This run uses the IHP SG13G2 PDK with a modified .lib file. The gates' delay, capacitance and power values were changed, so the results differ from those of the original IHP SG13G2. The other PDK files (.lef, .gds, wire RC) are unchanged.

--- src/rtl/rv32_pkg.sv ---
// Shared RV32I core definitions: architectural widths, load funct3 encodings
// and the writeback FSM state type.
package rv32_pkg;

    localparam int XLEN           = 32;
    localparam int REG_ADDR_WIDTH = 5;
    localparam int REG_FILE_SIZE  = 32;

    localparam logic [2:0] LB  = 3'b000;
    localparam logic [2:0] LH  = 3'b001;
    localparam logic [2:0] LW  = 3'b010;
    localparam logic [2:0] LBU = 3'b100;
    localparam logic [2:0] LHU = 3'b101;

    typedef enum logic [0:0] {
        WB_IDLE     = 1'b0,
        WB_WAIT_MEM = 1'b1
    } wb_state_t;

endpackage

--- src/rtl/regfile_writeback_load_align.sv ---
// Combinational load formatter: selects the byte/halfword lane addressed by
// offset, sign- or zero-extends it, and flags misaligned accesses.
module load_align #(
    parameter int XLEN = rv32_pkg::XLEN
) (
    input  logic [2:0]      funct3,
    input  logic [1:0]      offset,
    input  logic [XLEN-1:0] rdata,
    output logic [XLEN-1:0] data,
    output logic            misaligned
);
    import rv32_pkg::*;

    function automatic logic [XLEN-1:0] sext8(input logic signed [7:0] v);
        return {{(XLEN-8){v[7]}}, v};
    endfunction

    function automatic logic [XLEN-1:0] zext8(input logic signed [7:0] v);
        return {{(XLEN-8){1'b0}}, v};
    endfunction

    function automatic logic [XLEN-1:0] sext16(input logic signed [15:0] v);
        return {{(XLEN-16){v[15]}}, v};
    endfunction

    function automatic logic [XLEN-1:0] zext16(input logic signed [15:0] v);
        return {{(XLEN-16){1'b0}}, v};
    endfunction

    logic signed [7:0]  byte_sel;
    logic signed [15:0] half_sel;

    always_comb begin
        case (offset)
            2'd0:    byte_sel = rdata[7:0];
            2'd1:    byte_sel = rdata[15:8];
            2'd2:    byte_sel = rdata[23:16];
            default: byte_sel = rdata[31:24];
        endcase
        half_sel = offset[1] ? rdata[31:16] : rdata[15:0];
    end

    // Reserved encodings fall through to the word path.
    always_comb begin
        data       = rdata;
        misaligned = 1'b0;
        case (funct3)
            LB:  data = sext8(byte_sel);
            LBU: data = zext8(byte_sel);
            LH: begin
                data       = sext16(half_sel);
                misaligned = offset[0];
            end
            LHU: begin
                data       = zext16(half_sel);
                misaligned = offset[0];
            end
            default: begin
                data       = rdata;
                misaligned = (offset != 2'b00);
            end
        endcase
    end

endmodule

--- src/rtl/regfile_writeback.sv ---
// Regfile write-port master: merges ALU results and formatted load data and
// keeps the pending-load scoreboard. Optional macro WB_FWD_EN adds forwarding.
module regfile_writeback #(
    parameter int XLEN           = rv32_pkg::XLEN,
    parameter int REG_ADDR_WIDTH = rv32_pkg::REG_ADDR_WIDTH,
    parameter int REG_FILE_SIZE  = rv32_pkg::REG_FILE_SIZE
) (
    input  logic                      clk,
    input  logic                      rst,
    input  logic                      alu_valid,
    output logic                      alu_ready,
    input  logic [REG_ADDR_WIDTH-1:0] alu_rd,
    input  logic [XLEN-1:0]           alu_data,
    input  logic                      ld_valid,
    output logic                      ld_ready,
    input  logic [REG_ADDR_WIDTH-1:0] ld_rd,
    input  logic [2:0]                ld_funct3,
    input  logic [1:0]                ld_offset,
    input  logic                      mem_rvalid,
    input  logic [XLEN-1:0]           mem_rdata,
`ifdef WB_FWD_EN
    input  logic [REG_ADDR_WIDTH-1:0] r1_addr,
    input  logic [REG_ADDR_WIDTH-1:0] r2_addr,
    output logic                      r1_fwd_valid,
    output logic                      r2_fwd_valid,
    output logic [XLEN-1:0]           r1_fwd_data,
    output logic [XLEN-1:0]           r2_fwd_data,
`endif
    output logic [REG_ADDR_WIDTH-1:0] rd_addr,
    output logic [XLEN-1:0]           rd_data,
    output logic                      write_en,
    output logic [REG_FILE_SIZE-1:0]  busy_mask,
    output logic                      ld_err
);
    import rv32_pkg::*;

    wb_state_t                 state;
    logic [REG_ADDR_WIDTH-1:0] ld_rd_p1;
    logic [2:0]                ld_funct3_p1;
    logic [1:0]                ld_offset_p1;

    logic [XLEN-1:0] fmt_data;
    logic            fmt_mis;
    logic            in_wait;
    logic            ld_done;
    logic            waw_stall;
    logic            ld_accept;
    logic            alu_accept;

    assign in_wait    = (state == WB_WAIT_MEM);
    assign ld_done    = in_wait && mem_rvalid;
    assign waw_stall  = in_wait && (alu_rd == ld_rd_p1) && (alu_rd != '0);
    assign alu_ready  = !ld_done && !waw_stall;
    assign ld_ready   = !in_wait;
    assign ld_accept  = ld_valid && !in_wait;
    assign alu_accept = alu_valid && alu_ready;

    load_align #(.XLEN(XLEN)) u_load_align (
        .funct3     (ld_funct3_p1),
        .offset     (ld_offset_p1),
        .rdata      (mem_rdata),
        .data       (fmt_data),
        .misaligned (fmt_mis)
    );

    // Stage p1: registered write port; a completing load owns the port.
    always_ff @(posedge clk or negedge rst) begin
        if (!rst) begin
            state        <= WB_IDLE;
            ld_rd_p1     <= '0;
            ld_funct3_p1 <= '0;
            ld_offset_p1 <= '0;
            write_en     <= 1'b0;
            rd_addr      <= '0;
            rd_data      <= '0;
            busy_mask    <= '0;
            ld_err       <= 1'b0;
        end else begin
            write_en <= 1'b0;
            ld_err   <= mem_rvalid && !in_wait;

            if (ld_done) begin
                state               <= WB_IDLE;
                busy_mask[ld_rd_p1] <= 1'b0;
                if (fmt_mis) begin
                    ld_err <= 1'b1;
                end else if (ld_rd_p1 != '0) begin
                    write_en <= 1'b1;
                    rd_addr  <= ld_rd_p1;
                    rd_data  <= fmt_data;
                end
            end else if (alu_accept && (alu_rd != '0)) begin
                write_en <= 1'b1;
                rd_addr  <= alu_rd;
                rd_data  <= alu_data;
            end

            if (ld_accept) begin
                state        <= WB_WAIT_MEM;
                ld_rd_p1     <= ld_rd;
                ld_funct3_p1 <= ld_funct3;
                ld_offset_p1 <= ld_offset;
                if (ld_rd != '0)
                    busy_mask[ld_rd] <= 1'b1;
            end
        end
    end

`ifdef WB_FWD_EN
    assign r1_fwd_valid = write_en && (rd_addr == r1_addr) && (r1_addr != '0);
    assign r2_fwd_valid = write_en && (rd_addr == r2_addr) && (r2_addr != '0);
    assign r1_fwd_data  = rd_data;
    assign r2_fwd_data  = rd_data;
`endif

endmodule

--- config.mk ---
export PLATFORM = ihp-sg13g2
export DESIGN_NAME = regfile_writeback
export DESIGN_NICKNAME = d
export VERILOG_FILES = /design/src/rtl/rv32_pkg.sv /design/src/rtl/regfile_writeback_load_align.sv /design/src/rtl/regfile_writeback.sv
export SDC_FILE = /design/constraint.sdc
export NUM_CORES = 1
export LEC_CHECK = 0
export BUFFER_PORTS_ARGS = -buffer_cell sg13g2_buf_2
export CORE_MARGIN = 18
export CORE_UTILIZATION = 40
export DETAILED_ROUTE_END_ITERATION = 16
export GPL_TIMING_DRIVEN = 0
export LIB_FILES = /design/modified/sg13g2_stdcell_typ_1p20V_25C.lib
export PLACE_DENSITY = 0.74
export SYNTH_ARGS = -nofsm -noshare
export SYNTH_HDL_FRONTEND = slang
export SYNTH_SLANG_ARGS = --single-unit
--- constraint.sdc ---
create_clock -name clk -period 2.1 [get_ports clk]
set_clock_uncertainty 0.2 [all_clocks]
set_input_delay 0.42 -clock clk [delete_from_list [all_inputs] [get_ports clk]]
set_output_delay 0.42 -clock clk [all_outputs]
set_load 0.1 [all_outputs]
--- ihp-sg13g2_excerpts/config.mk ---
# Excerpt of ihp-sg13g2/config.mk
# The design's config.mk overrides what is set with ?=.
export DONT_USE_CELLS += \
sg13g2_lgcp_1 \
sg13g2_sighold \
sg13g2_slgcp_1 \
sg13g2_dfrbp_2
export IO_PLACER_V ?= Metal2
export IO_PLACER_H ?= Metal3
export MIN_ROUTING_LAYER    ?= Metal2
export MAX_ROUTING_LAYER    ?= Metal5
--- ihp-sg13g2_excerpts/tech.lef ---
# Excerpt of ihp-sg13g2/lef/sg13g2_tech.lef
LAYER Metal2
  TYPE ROUTING ;
  DIRECTION VERTICAL ;
  PITCH 0.48 ;
  WIDTH 0.20 ;
END Metal2
LAYER Metal3
  TYPE ROUTING ;
  DIRECTION HORIZONTAL ;
  PITCH 0.42 ;
  WIDTH 0.20 ;
END Metal3
LAYER Metal4
  TYPE ROUTING ;
  DIRECTION VERTICAL ;
  PITCH 0.48 ;
  WIDTH 0.20 ;
END Metal4
LAYER Metal5
  TYPE ROUTING ;
  DIRECTION HORIZONTAL ;
  PITCH 0.42 ;
  WIDTH 0.20 ;
END Metal5
# Excerpt of ihp-sg13g2/lef/sg13g2_stdcell.lef
SITE CoreSite
  CLASS CORE ;
  SIZE 0.48 BY 3.78 ;
END CoreSite
--- ihp-sg13g2_excerpts/setRC.tcl ---
# Excerpt of ihp-sg13g2/setRC.tcl
# kohm/um and pF/um, for estimates until the routed wires are extracted.
set_layer_rc -layer Metal2 -resistance 2.53519E-03 -capacitance 1.69121E-04
set_layer_rc -layer Metal3 -resistance 1.54329E-03 -capacitance 1.82832E-04
set_layer_rc -layer Metal4 -resistance 6.31424E-04 -capacitance 1.66454E-04
set_layer_rc -layer Metal5 -resistance 6.84051E-04 -capacitance 8.57431E-05
set_wire_rc -signal -resistance 2.07259E-03 -capacitance 1.73072E-04
set_wire_rc -clock -resistance 2.48603E-03 -capacitance 1.44812E-04
--- ihp-sg13g2_excerpts/modified/cells.lib ---
/* modified .lib: these are not the original PDK's values */
/* An excerpt, not the whole library; the values are the modified ones that the flow read. It holds,
   for a selection of cell families, the type with the most total area after synthesis of run 1. It
   also covers part of the worst setup path after layout of run 1. Some of that path's arcs have
   their delay table, with only the index points near the path's slews and loads. Of an arc's
   conditions, only those that set its delay on the path are kept. Further tables are examples, with
   their first few index points only. Other cells, attributes and tables are omitted. */
/* /design/modified/sg13g2_stdcell_typ_1p20V_25C.lib (modified) */
library (sg13g2_stdcell_typ_1p20V_25C) {
  delay_model : table_lookup;
  capacitive_load_unit (1,pf);
  leakage_power_unit : "1pW";
  time_unit : "1ns";
  voltage_unit : "1V";
  input_threshold_pct_fall : 50;
  input_threshold_pct_rise : 50;
  nom_voltage : 1.2;
  output_threshold_pct_fall : 50;
  output_threshold_pct_rise : 50;
  slew_lower_threshold_pct_fall : 20;
  slew_lower_threshold_pct_rise : 20;
  slew_upper_threshold_pct_fall : 80;
  slew_upper_threshold_pct_rise : 80;
  power_lut_template (POWER_7x7ds1) {
    variable_1 : input_transition_time;
    variable_2 : total_output_net_capacitance;
  }
  lu_table_template (TIMING_DELAY_7x7ds1) {
    variable_1 : input_net_transition;
    variable_2 : total_output_net_capacitance;
  }
  power_lut_template (passive_POWER_7x1ds1) {
    variable_1 : input_transition_time;
  }
  cell (sg13g2_a21oi_1) {
    area : 9.072;
    cell_leakage_power : 298.785;
    pin (Y) {
      direction : "output";
      function : "!((A1*A2)+B1)";
      max_capacitance : 0.3;
      internal_power () {
        related_pin : "B1";
        rise_power (POWER_7x7ds1) {
          index_1 ("0.0186, 0.0966");
          index_2 ("0.001, 0.0234, 0.039");
          values ( \
            "0.00286621, 0.00343808, 0.00338533", \
            "0.00279024, 0.00312001, 0.0031814" \
          );
        }
      }
    }
    pin (A1) {
      direction : "input";
      capacitance : 0.00304406;
    }
    pin (A2) {
      direction : "input";
      capacitance : 0.00307998;
    }
    pin (B1) {
      direction : "input";
      capacitance : 0.00290707;
    }
  }
  cell (sg13g2_a21oi_2) {
    area : 14.5152;
    pin (Y) {
      direction : "output";
      function : "!((A1*A2)+B1)";
      max_capacitance : 0.6;
      timing () {
        related_pin : "A1";
        timing_sense : negative_unate;
        timing_type : combinational;
        cell_fall (TIMING_DELAY_7x7ds1) {
          index_1 ("0.0186, 0.0966");
          index_2 ("0.001, 0.0468, 0.078");
          values ( \
            "0.0368164, 0.136302, 0.201782", \
            "0.0649984, 0.179173, 0.245123" \
          );
        }
      }
    }
    pin (A1) {
      direction : "input";
      capacitance : 0.00587117;
    }
    pin (A2) {
      direction : "input";
      capacitance : 0.00614108;
    }
    pin (B1) {
      direction : "input";
      capacitance : 0.00569651;
    }
  }
  cell (sg13g2_and3_1) {
    area : 12.7008;
    cell_leakage_power : 190.661;
    pin (X) {
      direction : "output";
      function : "(A*B*C)";
      max_capacitance : 0.3;
      timing () {
        related_pin : "A";
        timing_sense : positive_unate;
        timing_type : combinational;
        cell_rise (TIMING_DELAY_7x7ds1) {
          index_1 ("0.0186, 0.0966, 0.174");
          index_2 ("0.001, 0.0234");
          values ( \
            "0.124962, 0.230056", \
            "0.169163, 0.274967", \
            "0.20134, 0.309278" \
          );
        }
      }
    }
    pin (A) {
      direction : "input";
      capacitance : 0.00240893;
    }
    pin (B) {
      direction : "input";
      capacitance : 0.00238869;
    }
    pin (C) {
      direction : "input";
      capacitance : 0.00239636;
    }
  }
  cell (sg13g2_buf_1) {
    area : 7.2576;
    cell_leakage_power : 236.078;
    pin (X) {
      direction : "output";
      function : "A";
      max_capacitance : 0.3;
    }
    pin (A) {
      direction : "input";
      capacitance : 0.00194652;
    }
  }
  cell (sg13g2_buf_8) {
    area : 23.5872;
    pin (X) {
      direction : "output";
      function : "A";
      max_capacitance : 2.4;
      timing () {
        related_pin : "A";
        timing_sense : positive_unate;
        timing_type : combinational;
        cell_rise (TIMING_DELAY_7x7ds1) {
          index_1 ("0.0186, 0.0966");
          index_2 ("0.001, 0.1872");
          values ( \
            "0.0631336, 0.145443", \
            "0.105857, 0.189495" \
          );
        }
      }
    }
    pin (A) {
      direction : "input";
      capacitance : 0.00736657;
    }
  }
  cell (sg13g2_dfrbpq_1) {
    area : 48.9888;
    cell_leakage_power : 1051.66;
    pin (Q) {
      direction : "output";
      function : "IQ";
      max_capacitance : 0.3;
    }
    pin (CLK) {
      direction : "input";
      capacitance : 0.00252041;
      internal_power () {
        rise_power (passive_POWER_7x1ds1) {
          index_1 ("0.0186, 0.0966, 0.174");
          values ( \
            "0.0123724, 0.0119398, 0.0119693" \
          );
        }
      }
    }
    pin (D) {
      direction : "input";
      capacitance : 0.00129185;
    }
    pin (RESET_B) {
      direction : "input";
      capacitance : 0.00462886;
    }
    ff (IQ,IQN) {
      clear : "RESET_B'";
      clocked_on : "CLK";
      next_state : "D";
    }
  }
  cell (sg13g2_dfrbpq_2) {
    area : 50.8032;
    pin (Q) {
      direction : "output";
      function : "IQ";
      max_capacitance : 0.6;
      timing () {
        related_pin : "CLK";
        timing_sense : non_unate;
        timing_type : rising_edge;
        cell_rise (TIMING_DELAY_7x7ds1) {
          index_1 ("0.0186, 0.0966");
          index_2 ("0.001, 0.0468");
          values ( \
            "0.16078, 0.229675", \
            "0.196827, 0.265714" \
          );
        }
      }
    }
    pin (CLK) {
      direction : "input";
      capacitance : 0.00252894;
    }
    pin (D) {
      direction : "input";
      capacitance : 0.00129518;
    }
    pin (RESET_B) {
      direction : "input";
      capacitance : 0.00466896;
    }
    ff (IQ,IQN) {
      clear : "RESET_B'";
      clocked_on : "CLK";
      next_state : "D";
    }
  }
  cell (sg13g2_inv_1) {
    area : 5.4432;
    cell_leakage_power : 161.288;
    pin (Y) {
      direction : "output";
      function : "!(A)";
      max_capacitance : 0.3;
      timing () {
        related_pin : "A";
        timing_sense : negative_unate;
        timing_type : combinational;
        cell_rise (TIMING_DELAY_7x7ds1) {
          index_1 ("0.0186, 0.0966, 0.174");
          index_2 ("0.001, 0.0234, 0.039");
          values ( \
            "0.0232381, 0.0959335, 0.144795", \
            "0.0450117, 0.143938, 0.194746", \
            "0.055889, 0.181964, 0.238698" \
          );
        }
      }
    }
    pin (A) {
      direction : "input";
      capacitance : 0.00223661;
    }
  }
  cell (sg13g2_mux2_1) {
    area : 18.144;
    cell_leakage_power : 640.481;
    pin (X) {
      direction : "output";
      function : "(!S*A0)+(S*A1)";
      max_capacitance : 0.3;
      timing () {
        related_pin : "A0";
        timing_sense : positive_unate;
        timing_type : combinational;
        cell_rise (TIMING_DELAY_7x7ds1) {
          index_1 ("0.0186, 0.0966");
          index_2 ("0.001, 0.0234");
          values ( \
            "0.119754, 0.2268", \
            "0.173586, 0.281136" \
          );
        }
      }
    }
    pin (A0) {
      direction : "input";
      capacitance : 0.0025303;
    }
    pin (A1) {
      direction : "input";
      capacitance : 0.002625;
    }
    pin (S) {
      direction : "input";
      capacitance : 0.00459578;
    }
  }
  cell (sg13g2_nand3_1) {
    area : 9.072;
    cell_leakage_power : 251.092;
    pin (Y) {
      direction : "output";
      function : "!(A*B*C)";
      max_capacitance : 0.3;
    }
    pin (A) {
      direction : "input";
      capacitance : 0.00230382;
    }
    pin (B) {
      direction : "input";
      capacitance : 0.00240759;
    }
    pin (C) {
      direction : "input";
      capacitance : 0.00238334;
    }
  }
  cell (sg13g2_nand4_1) {
    area : 10.8864;
    pin (Y) {
      direction : "output";
      function : "!(A*B*C*D)";
      max_capacitance : 0.3;
      timing () {
        related_pin : "C";
        timing_sense : negative_unate;
        timing_type : combinational;
        cell_fall (TIMING_DELAY_7x7ds1) {
          index_1 ("0.0186, 0.0966");
          index_2 ("0.001, 0.0234");
          values ( \
            "0.130663, 0.424238", \
            "0.172986, 0.473718" \
          );
        }
      }
    }
    pin (A) {
      direction : "input";
      capacitance : 0.00229682;
    }
    pin (B) {
      direction : "input";
      capacitance : 0.00240827;
    }
    pin (C) {
      direction : "input";
      capacitance : 0.00242326;
    }
    pin (D) {
      direction : "input";
      capacitance : 0.00239947;
    }
  }
  cell (sg13g2_nor2_1) {
    area : 7.2576;
    cell_leakage_power : 117.751;
    pin (Y) {
      direction : "output";
      function : "!(A+B)";
      max_capacitance : 0.3;
    }
    pin (A) {
      direction : "input";
      capacitance : 0.00346638;
    }
    pin (B) {
      direction : "input";
      capacitance : 0.00332773;
    }
  }
  cell (sg13g2_nor2_2) {
    area : 10.8864;
    pin (Y) {
      direction : "output";
      function : "!(A+B)";
      max_capacitance : 0.3;
      timing () {
        related_pin : "B";
        timing_sense : negative_unate;
        timing_type : combinational;
        cell_rise (TIMING_DELAY_7x7ds1) {
          index_1 ("0.0186, 0.0966, 0.174");
          index_2 ("0.001, 0.0234");
          values ( \
            "0.0481444, 0.153942", \
            "0.0799566, 0.206525", \
            "0.0963263, 0.2505" \
          );
        }
      }
    }
    pin (A) {
      direction : "input";
      capacitance : 0.00661578;
    }
    pin (B) {
      direction : "input";
      capacitance : 0.00638892;
    }
  }
  cell (sg13g2_o21ai_1) {
    area : 9.072;
    cell_leakage_power : 169.698;
    pin (Y) {
      direction : "output";
      function : "!((A1+A2)*B1)";
      max_capacitance : 0.3;
      timing () {
        related_pin : "A1";
        timing_sense : negative_unate;
        timing_type : combinational;
        cell_rise (TIMING_DELAY_7x7ds1) {
          index_1 ("0.0186, 0.0966, 0.174");
          index_2 ("0.001, 0.0234, 0.039");
          values ( \
            "0.0862255, 0.288479, 0.426969", \
            "0.122999, 0.330281, 0.469137", \
            "0.14691, 0.366057, 0.505421" \
          );
        }
      }
      internal_power () {
        related_pin : "B1";
        rise_power (POWER_7x7ds1) {
          index_1 ("0.0186, 0.0966");
          index_2 ("0.001, 0.0234, 0.039");
          values ( \
            "0.00139817, 0.00182217, 0.00181587", \
            "0.00127155, 0.00162731, 0.00165948" \
          );
        }
      }
    }
    pin (A1) {
      direction : "input";
      capacitance : 0.0030344;
    }
    pin (A2) {
      direction : "input";
      capacitance : 0.00300654;
    }
    pin (B1) {
      direction : "input";
      capacitance : 0.00288867;
    }
  }
  cell (sg13g2_or3_1) {
    area : 12.7008;
    cell_leakage_power : 160.938;
    pin (X) {
      direction : "output";
      function : "(A+B+C)";
      max_capacitance : 0.3;
      timing () {
        related_pin : "A";
        timing_sense : positive_unate;
        timing_type : combinational;
        cell_rise (TIMING_DELAY_7x7ds1) {
          index_1 ("0.0186, 0.0966");
          index_2 ("0.001, 0.0234");
          values ( \
            "0.0852144, 0.1745", \
            "0.139183, 0.22899" \
          );
        }
      }
    }
    pin (A) {
      direction : "input";
      capacitance : 0.00308713;
    }
    pin (B) {
      direction : "input";
      capacitance : 0.00300788;
    }
    pin (C) {
      direction : "input";
      capacitance : 0.00285967;
    }
  }
  cell (sg13g2_xnor2_1) {
    area : 14.5152;
    cell_leakage_power : 498.604;
    pin (Y) {
      direction : "output";
      function : "!(A^B)";
      max_capacitance : 0.3;
      timing () {
        related_pin : "B";
        timing_sense : positive_unate;
        timing_type : combinational;
        when : "A";
        cell_rise (TIMING_DELAY_7x7ds1) {
          index_1 ("0.0186, 0.0966");
          index_2 ("0.001, 0.0234, 0.039");
          values ( \
            "0.0707948, 0.140292, 0.184812", \
            "0.104344, 0.175408, 0.220343" \
          );
        }
      }
    }
    pin (A) {
      direction : "input";
      capacitance : 0.00556557;
    }
    pin (B) {
      direction : "input";
      capacitance : 0.00503743;
    }
  }
}
# results with the modified .lib
# Use of the excerpt's cells after synthesis of run 1
# synth_cell_usage
cell	count	total_area_um2
dfrbpq_1	82	4017.1
o21ai_1	95	861.8
a21oi_1	47	426.4
mux2_1	23	417.3
buf_1	49	355.6
nand3_1	33	299.4
and3_1	16	203.2
nor2_1	21	152.4
inv_1	26	141.5
xnor2_1	5	72.6
or3_1	2	25.4
nand4_1	1	10.9
nor2_2	1	10.9
types not in the excerpt (16)	115	1218.7
all cells	516	8213.2

# Worst setup path after layout of run 1, arc by arc
# Extracted parasitics: loads include the wires, and delays are computed at the effective capacitance, not at the whole load.
# layout_launch
path_kind	register -> output
launch_clk_at_ns	0.3099
# layout_path_arcs
cell	pins	edge_in_out	input_wire_delay_ns	input_transition_ns	fanout	load_pF	arc_delay_ns	out_arrival_ns
dfrbpq_2	CLK to Q	rise to rise	0.0000	0.0310	2	0.0115	0.1822	0.4921
buf_8	A to X	rise to rise	0.0001	0.0358	3	0.0185	0.0802	0.5725
xnor2_1	B to Y	rise to rise	0.0004	0.0262	2	0.0077	0.0949	0.6678
nand4_1	C to Y	rise to fall	0.0001	0.0965	2	0.0077	0.2623	0.9301
buf_1	A to X	fall to fall	0.0001	0.2080	1	0.0081	0.1469	1.0771
nor2_2	B to Y	fall to rise	0.0001	0.0446	1	0.0070	0.0888	1.1660
a21oi_2	A1 to Y	rise to fall	0.0001	0.0808	1	0.0127	0.0876	1.2537
buf_8	A to X	fall to fall	0.0003	0.0718	1	0.1031	0.1400	1.3940
# layout_capture
t_arrival_ns	1.3955
required_ns	1.4800
path_slack_ns	0.0845

# results with the modified .lib
==> results.md, run 1 <==
- Status: finished with violations
- Failing checks: max-fanout violations
- Slew headroom: 0.867
- CTS max path bufs: 2
- Die Wd: 179 um
- Tapcells: 0
- Clock insertion delay at the later pin of the skew report: 310 ps
- H-tree Lvls: 4
- Setup repair after global routing missed its margin: yes
- GRT Util Overall: 0.0965
- Sequential area share after synthesis: 0.489
- Final ANT Viol Nets: 0
- Residual DRC count: 0
- Number of max-cap violations: 0
- Synthesized flop and latch total: 82
- Post-synthesis average cell area: 15.9 um^2
- Reg clk slew, reported paths: 30 ps
- Die height: 179 um
- Share of cells above drive strength 1: 0.290
- Layout area overhead: 36.6%
- # rows: 37
- Synth Cell Area: 8210 um^2
- First-pass GRT wire length: 34,500 um
- DRT Pass-1 Iters: 4
- Slowest CP cell: nand4_1
- Worst path cell trace: buf_8, xnor2_1, nand4_1, buf_1, nor2_2, a21oi_2, buf_8
- Ports: 157
- Critical Path Start Type: register
- Most used cell, CP: buf_8
- Antenna violations before repair: 0
- Via density per instance: 6.26
- Critical Path Source: ld_rd_p1[3]
- Dpl hpwl: 18,300 um
- Power Dens Cells: 785 nW/um^2
- Lkg Pwr: 1070 nW
- Port bufs: 153
- Routed Wire Length: 23,400 um
- Routed length per instance: 30.2 um
- Gr ovfl total: 0
- Hold Startpoint: rd_addr[2]
- Commonest non-fill, non-tap cell in the layout: buf_2
- Max-fanout violation count: 1
- CORE AREA: 20,000 um^2
- Largest net degree at the start of global routing: 17
- Final worst slack: 84.5 ps
- Ant. Diodes: 0
- Worst min-delay path class: reg -> reg
- Post-Syn Nets: 600
- Initial Utilization: 0.411
- Slew @ Worst Pin: 334 ps
- TritonCTS Buffers: 17
- CP Data Required Time: 1480 ps
- Global placement routability congestion: 0.531
- Final period util: 0.960
- CP Capture Type: output port
- Largest delay contributor family on the critical path: buffers and inverters
- Setup_tns: 0 ps
- DIE AREA: 32,100 um^2
- Pins Over Slew Limit: 0
- Critical R2R Launch: ld_rd_p1[3]
- Worst EP arrival: 1400 ps
- NumNets Final: 847
- Mapped Cells: 516
- Yosys warns: 1
- Vias in the first global route: 4,818
- CP max FO: 3
- Final setup vio count: 0
- Crit path kind: reg -> out
- Synth unique cells: 29
- Vias after detailed routing: 4,848
- Final hold vios: 0
- WP buf/inv: 3
- Worst vdd ir: 18.5 mV
- Clock root buffer: buf_8
- Highest clock rate: 0.496 GHz
- Detailed Route Iter0 Violations: 305
- Sink Count: 82
- Fin crit period: 2020 ps
- CTS tree: built
- Max incr delay on CP: 260 ps
- Commonest cells after routing, fill and taps aside: buf_2 (180), buf_1 (101), o21ai_1 (95)
- Dpl ws: -616 ps
==> report_power, final <==
part           switching (mW)  total [mW]  internal (mW)
Sequential              0.173        3.27           3.10
Combinational            2.26        3.22          0.956
Clock                   0.488        2.32           1.83
Total                    2.92        8.81           5.89
==> logic make-up after synthesis <==
group / share of synthesized area
mux: 0.0508
compound gates: 0.218
flops: 0.489
xor+xnor: 0.00884
buf+inv: 0.0703
simple gates: 0.163
==> layer usage <==
layer | track usage | vias to the layer above | share of wire | routed length [um]
Metal5 | 0 | - | 0 | 0
Metal4 | 0.00196 | 0 | 0.052 | 1210
Metal3 | 0.155 | 194 | 0.44 | 10400
Metal2 | 0.239 | 2264 | 0.50 | 11800
Metal1 | - | 2390 | - | -
==> cells in the mapped netlist, drive strengths merged <==
master  number  area [um^2]
o21ai       95          862
dfrbpq      82         4020
buf         54          417
a21oi       47          426
nand3       33          299
inv         27          160
mux2        23          417
nor2        22          163
nand2       18          131
nand2b      17          154
a22oi       16          174
and3        16          203
nor2b       15          136
a21o        12          152
a221oi      12          174
nor3         7         70.8
nand3b       5         63.5
xnor2        5         72.6
and2         4         36.3
nor4         2         32.7
or3          2         25.4
and4         1         14.5
nand4        1         10.9
==> worst paths after layout <==
path	endpoint	slack, ps	cells past startpoint
max	alu_ready	80	7
min	rd_addr[2]	110	2
max reg2reg	rd_data[22]	120	11
min reg2reg	rd_addr[2]	110	2
max in group asynchronous	rd_data[26]	600	5
min in group asynchronous	ld_rd_p1[1]	440	3
==> worst reg2reg max path: stages, from the launching register on <==
cell and delay (ps):
dfrbpq_2 180, buf_8 80, xnor2_1 100, nand4_1 260, buf_1 140, o21ai_1 120, buf_2 120, buf_2 120
buf_1 140, buf_4 150, nand3_1 140, o21ai_1 90
==> final cells by class <==
cell class                      instances  area, um^2
Inverter                               27         160
Buffer                                 50         419
Multi-Input combinational cell        353        3650
Sequential cell                        82        4020
Timing Repair Buffer                  232        2090
Fill cell                            1129        8790
Clock buffer                           31         876
==> metrics by stage <==
| step | area (um^2) | hold WS, ps | power (mW) | std cells | util |
|---|---|---|---|---|---|
| 2_1_floorplan | 8220 | 113 | 5.48 | 516 | - |
| 3_3_place_gp | 9610 | 86.0 | 6.24 | 669 | 0.480 |
| 3_5_place_dp | 9960 | 92.2 | 6.35 | 717 | 0.498 |
| 4_1_cts | 10900 | 98.1 | 8.71 | 751 | 0.546 |
| 5_1_grt | 11200 | 104 | 9.08 | 775 | 0.561 |
| 6_report | 11200 | 108 | 8.81 | 775 | 0.561 |
==> flip-flops by register name (all words and copies together) (netlist names) <==
register	cells
ld_funct3_p1	3
rd_data	32
write_en	1
ld_rd_p1	5
rd_addr	5
ld_err	1
ld_offset_p1	2
in_wait	1
busy_mask	32
==> what timing repair did <==
action                                 CTS  global route
setup buffers                            5            26
setup endpoints to repair               37            39
endpoints found under the hold margin    0             0
hold buffers                             0             0
resized for setup                       19            27
pin swaps                                8            16
No activity file was read; power rests on OpenSTA's default activity.
==> inputs of run 2 (changes only) <==
--- a/config.mk
+++ b/config.mk
@@ -6,12 +6,15 @@
 export NUM_CORES = 1
 export LEC_CHECK = 0
 export BUFFER_PORTS_ARGS = -buffer_cell sg13g2_buf_2
+export CELL_PAD_IN_SITES_DETAIL_PLACEMENT = 1
+export CELL_PAD_IN_SITES_GLOBAL_PLACEMENT = 1
 export CORE_MARGIN = 18
 export CORE_UTILIZATION = 40
+export CTS_CLUSTER_DIAMETER = 50
 export DETAILED_ROUTE_END_ITERATION = 16
 export GPL_TIMING_DRIVEN = 0
 export LIB_FILES = /design/modified/sg13g2_stdcell_typ_1p20V_25C.lib
-export PLACE_DENSITY = 0.74
+export PLACE_DENSITY = 0.9
 export SYNTH_ARGS = -nofsm -noshare
 export SYNTH_HDL_FRONTEND = slang
 export SYNTH_SLANG_ARGS = --single-unit
# results with the modified .lib
==> results.md, run 2 (synthesis results as in run 1) <==
- Status: finished with violations
- Failing checks: max-fanout violations, negative setup slack
- H-tree Lvls: 4 (unchanged)
- CP max FO: 4 (+1)
- # rows: 37 (unchanged)
- Die Wd: 179 um (unchanged)
- Number of max-cap violations: 0 (unchanged)
- CP Capture Type: register
- Lkg Pwr: 942 nW (-12%)
- CP Data Required Time: 2070 ps (+590 ps)
- RR Endpoint: busy_mask[2]
- Share of cells above drive strength 1: 0.291 (+0.00108)
- Fin crit period: 2240 ps (+229 ps)
- Layout area overhead: 38.7%
- Ports: 157 (unchanged)
- Max-fanout violation count: 1 (unchanged)
- CTS max path bufs: 2 (unchanged)
- Port bufs: 153 (unchanged)
- Largest delay contributor family on the critical path: buffers and inverters
- Crit path kind: reg -> reg
- GRT Util Overall: 0.110 (+0.0137)
- Via density per instance: 6.64 (+6.1%)
- CORE AREA: 20,000 um^2 (unchanged)
- Gr ovfl total: 0 (unchanged)
- Vias after detailed routing: 5,170 (+6.6%)
- Global placement routability congestion: 0.511 (-3.7%)
- Final ANT Viol Nets: 0 (unchanged)
- Commonest cells after routing, fill and taps aside: buf_2 (178), buf_1 (104), o21ai_1 (95)
- Reg2reg path depth: 16 (+5)
- Pins Over Slew Limit: 0 (unchanged)
- Final setup vio count: 3 (+3)
- Final period util: 1.07 (+0.109)
- Hold-fix buffers, CTS: 0 (unchanged)
- CTS tree: built
- Max incr delay on CP: 240 ps (-20 ps)
- Antenna violations before repair: 0 (unchanged)
- Hold path depth: 2 (unchanged)
- Filler instances: 1,362 (+21%)
- Most used cell, CP: buf_1
- TritonCTS Buffers: 17 (unchanged)
- Overall Power: 9.04 mW (+2.7%)
- Vias in the first global route: 5,106 (+6.0%)
- Slowest CP cell: or3_1
- WP buf/inv: 13 (+10)
- Clock insertion delay at the later pin of the skew report: 320 ps (about the same)
- Critical R2R Launch: ld_rd_p1[2]
- Clock root buffer: buf_8
- Power Dens Cells: 794 nW/um^2 (+1.1%)
- Tapcells: 0 (unchanged)
- Routed length per instance: 36.6 um (+21%)
- Final hold vios: 0 (unchanged)
- DRT Pass-1 Iters: 5 (+1)
- Reg clk slew, reported paths: 40 ps (about the same)
- Critical Path Start Type: register
- Slew headroom: 0.852 (-0.0147)
- First-pass GRT wire length: 38,700 um (+12%)
- NumNets Final: 851 (+0.47%)
- Residual DRC count: 0 (unchanged)
- Biggest regs: busy_mask: 32 flops, rd_data: 32 flops
- Highest clock rate: 0.446 GHz (-10%)
- Worst EP arrival: 2220 ps (+820 ps)
- DIE AREA: 32,100 um^2 (unchanged)
- Worst path cell trace: buf_8, buf_16, or3_1, buf_1, buf_1, buf_1, buf_1, buf_1, buf_1, buf_1, buf_1, buf_1, buf_1, buf_1, o21ai_1, o21ai_1
- R2r setup slk: -140 ps (-260 ps)
- Ant. Diodes: 0 (unchanged)
- Worst min-delay path class: reg -> reg
- Worst vdd ir: 6.88 mV (-63%)
- Dpl hpwl: 19,900 um (+8.7%)
- Initial Utilization: 0.411 (unchanged)
- Die height: 179 um (unchanged)
- Hold Startpoint: busy_mask[17]
- Final hold slack: 119 ps (+10.7 ps)
- Largest net degree at the start of global routing: 17 (unchanged)
- Commonest non-fill, non-tap cell in the layout: buf_2
- Slew @ Worst Pin: 370 ps (+36.9 ps)
- Routed Wire Length: 28,500 um (+22%)
- Sink Count: 82 (unchanged)
- Final worst slack: -144 ps (-229 ps)
- Detailed Route Iter0 Violations: 354 (+16%)
- Hold path endpoint: busy_mask[17]
[run 2: cell types whose count changed in the layout (fill, tap and decap cells not counted), sizes merged]
cell  delta
buf      +4
[run 2: layout make-up]
cell class              instances  area, um^2  area share
plain buffers                  50         461      0.0405
flip-flops and latches         82        4020       0.353
repair buffers                236        2220       0.195
clock buffers                  31         876      0.0769
inverters                      27         160      0.0140
multi-input cells             353        3650       0.320
[run 2: metrics by stage]
stage               setup TNS [ps]  cell area [um^2]  cells  setup slack [ps]  utilization
detailed placement          -13070              9960    718              -627        0.498
global placement             -3710              9610    669              -236        0.480
finish                        -294             11400    779              -144        0.569
CTS                              0             11000    756              2.12        0.550
floorplan                        0              8220    516               155            -
global route                  -832             11400    779              -232        0.569
[run 2: what timing repair did]
action                                  CTS  global route
gates resized for setup                  27            34
pin swaps                                14            23
endpoints found under the setup margin   38            47
hold endpoints to repair                  0             0
setup buffers                            10            27
[run 2: report_power, final]
group	internal (mW)	switching [mW]	total, mW
logic	1.04	2.35	3.39
registers	3.10	0.199	3.30
clock network	1.84	0.521	2.36
[run 2: worst reg2reg max path: cells and delay by family, from the launching register on]
kind | cells | stage delay [ps]
buffers and inverters | 13 | 1160
AOI/OAI and AO/OA | 2 | 320
and+or+nand+nor | 1 | 240
DFF | 1 | 180
[run 2: worst max-delay path by stage]
stage | slack, ps | to | from | depth (start not counted)
detailed placement | -630 | rd_data[14] | mem_rvalid | 9
finish | -140 | busy_mask[2] | ld_rd_p1[2] | 16
CTS | 2 | rd_data[21] | ld_offset_p1[1] | 9
floorplan | 160 | rd_data[10] | mem_rvalid | 6
global route | -230 | busy_mask[2] | ld_rd_p1[2] | 16
global placement | -240 | rd_data[11] | mem_rvalid | 7
[run 2: layer usage]
layer   global-route usage  share of wire  routed length [um]  vias up
Metal5                   0         0.0034                  96        -
Metal4             0.00729          0.070                2010        5
Metal3               0.164           0.41               11600      229
Metal2               0.283           0.52               14800     2536
Metal1                   -              -                   -     2400
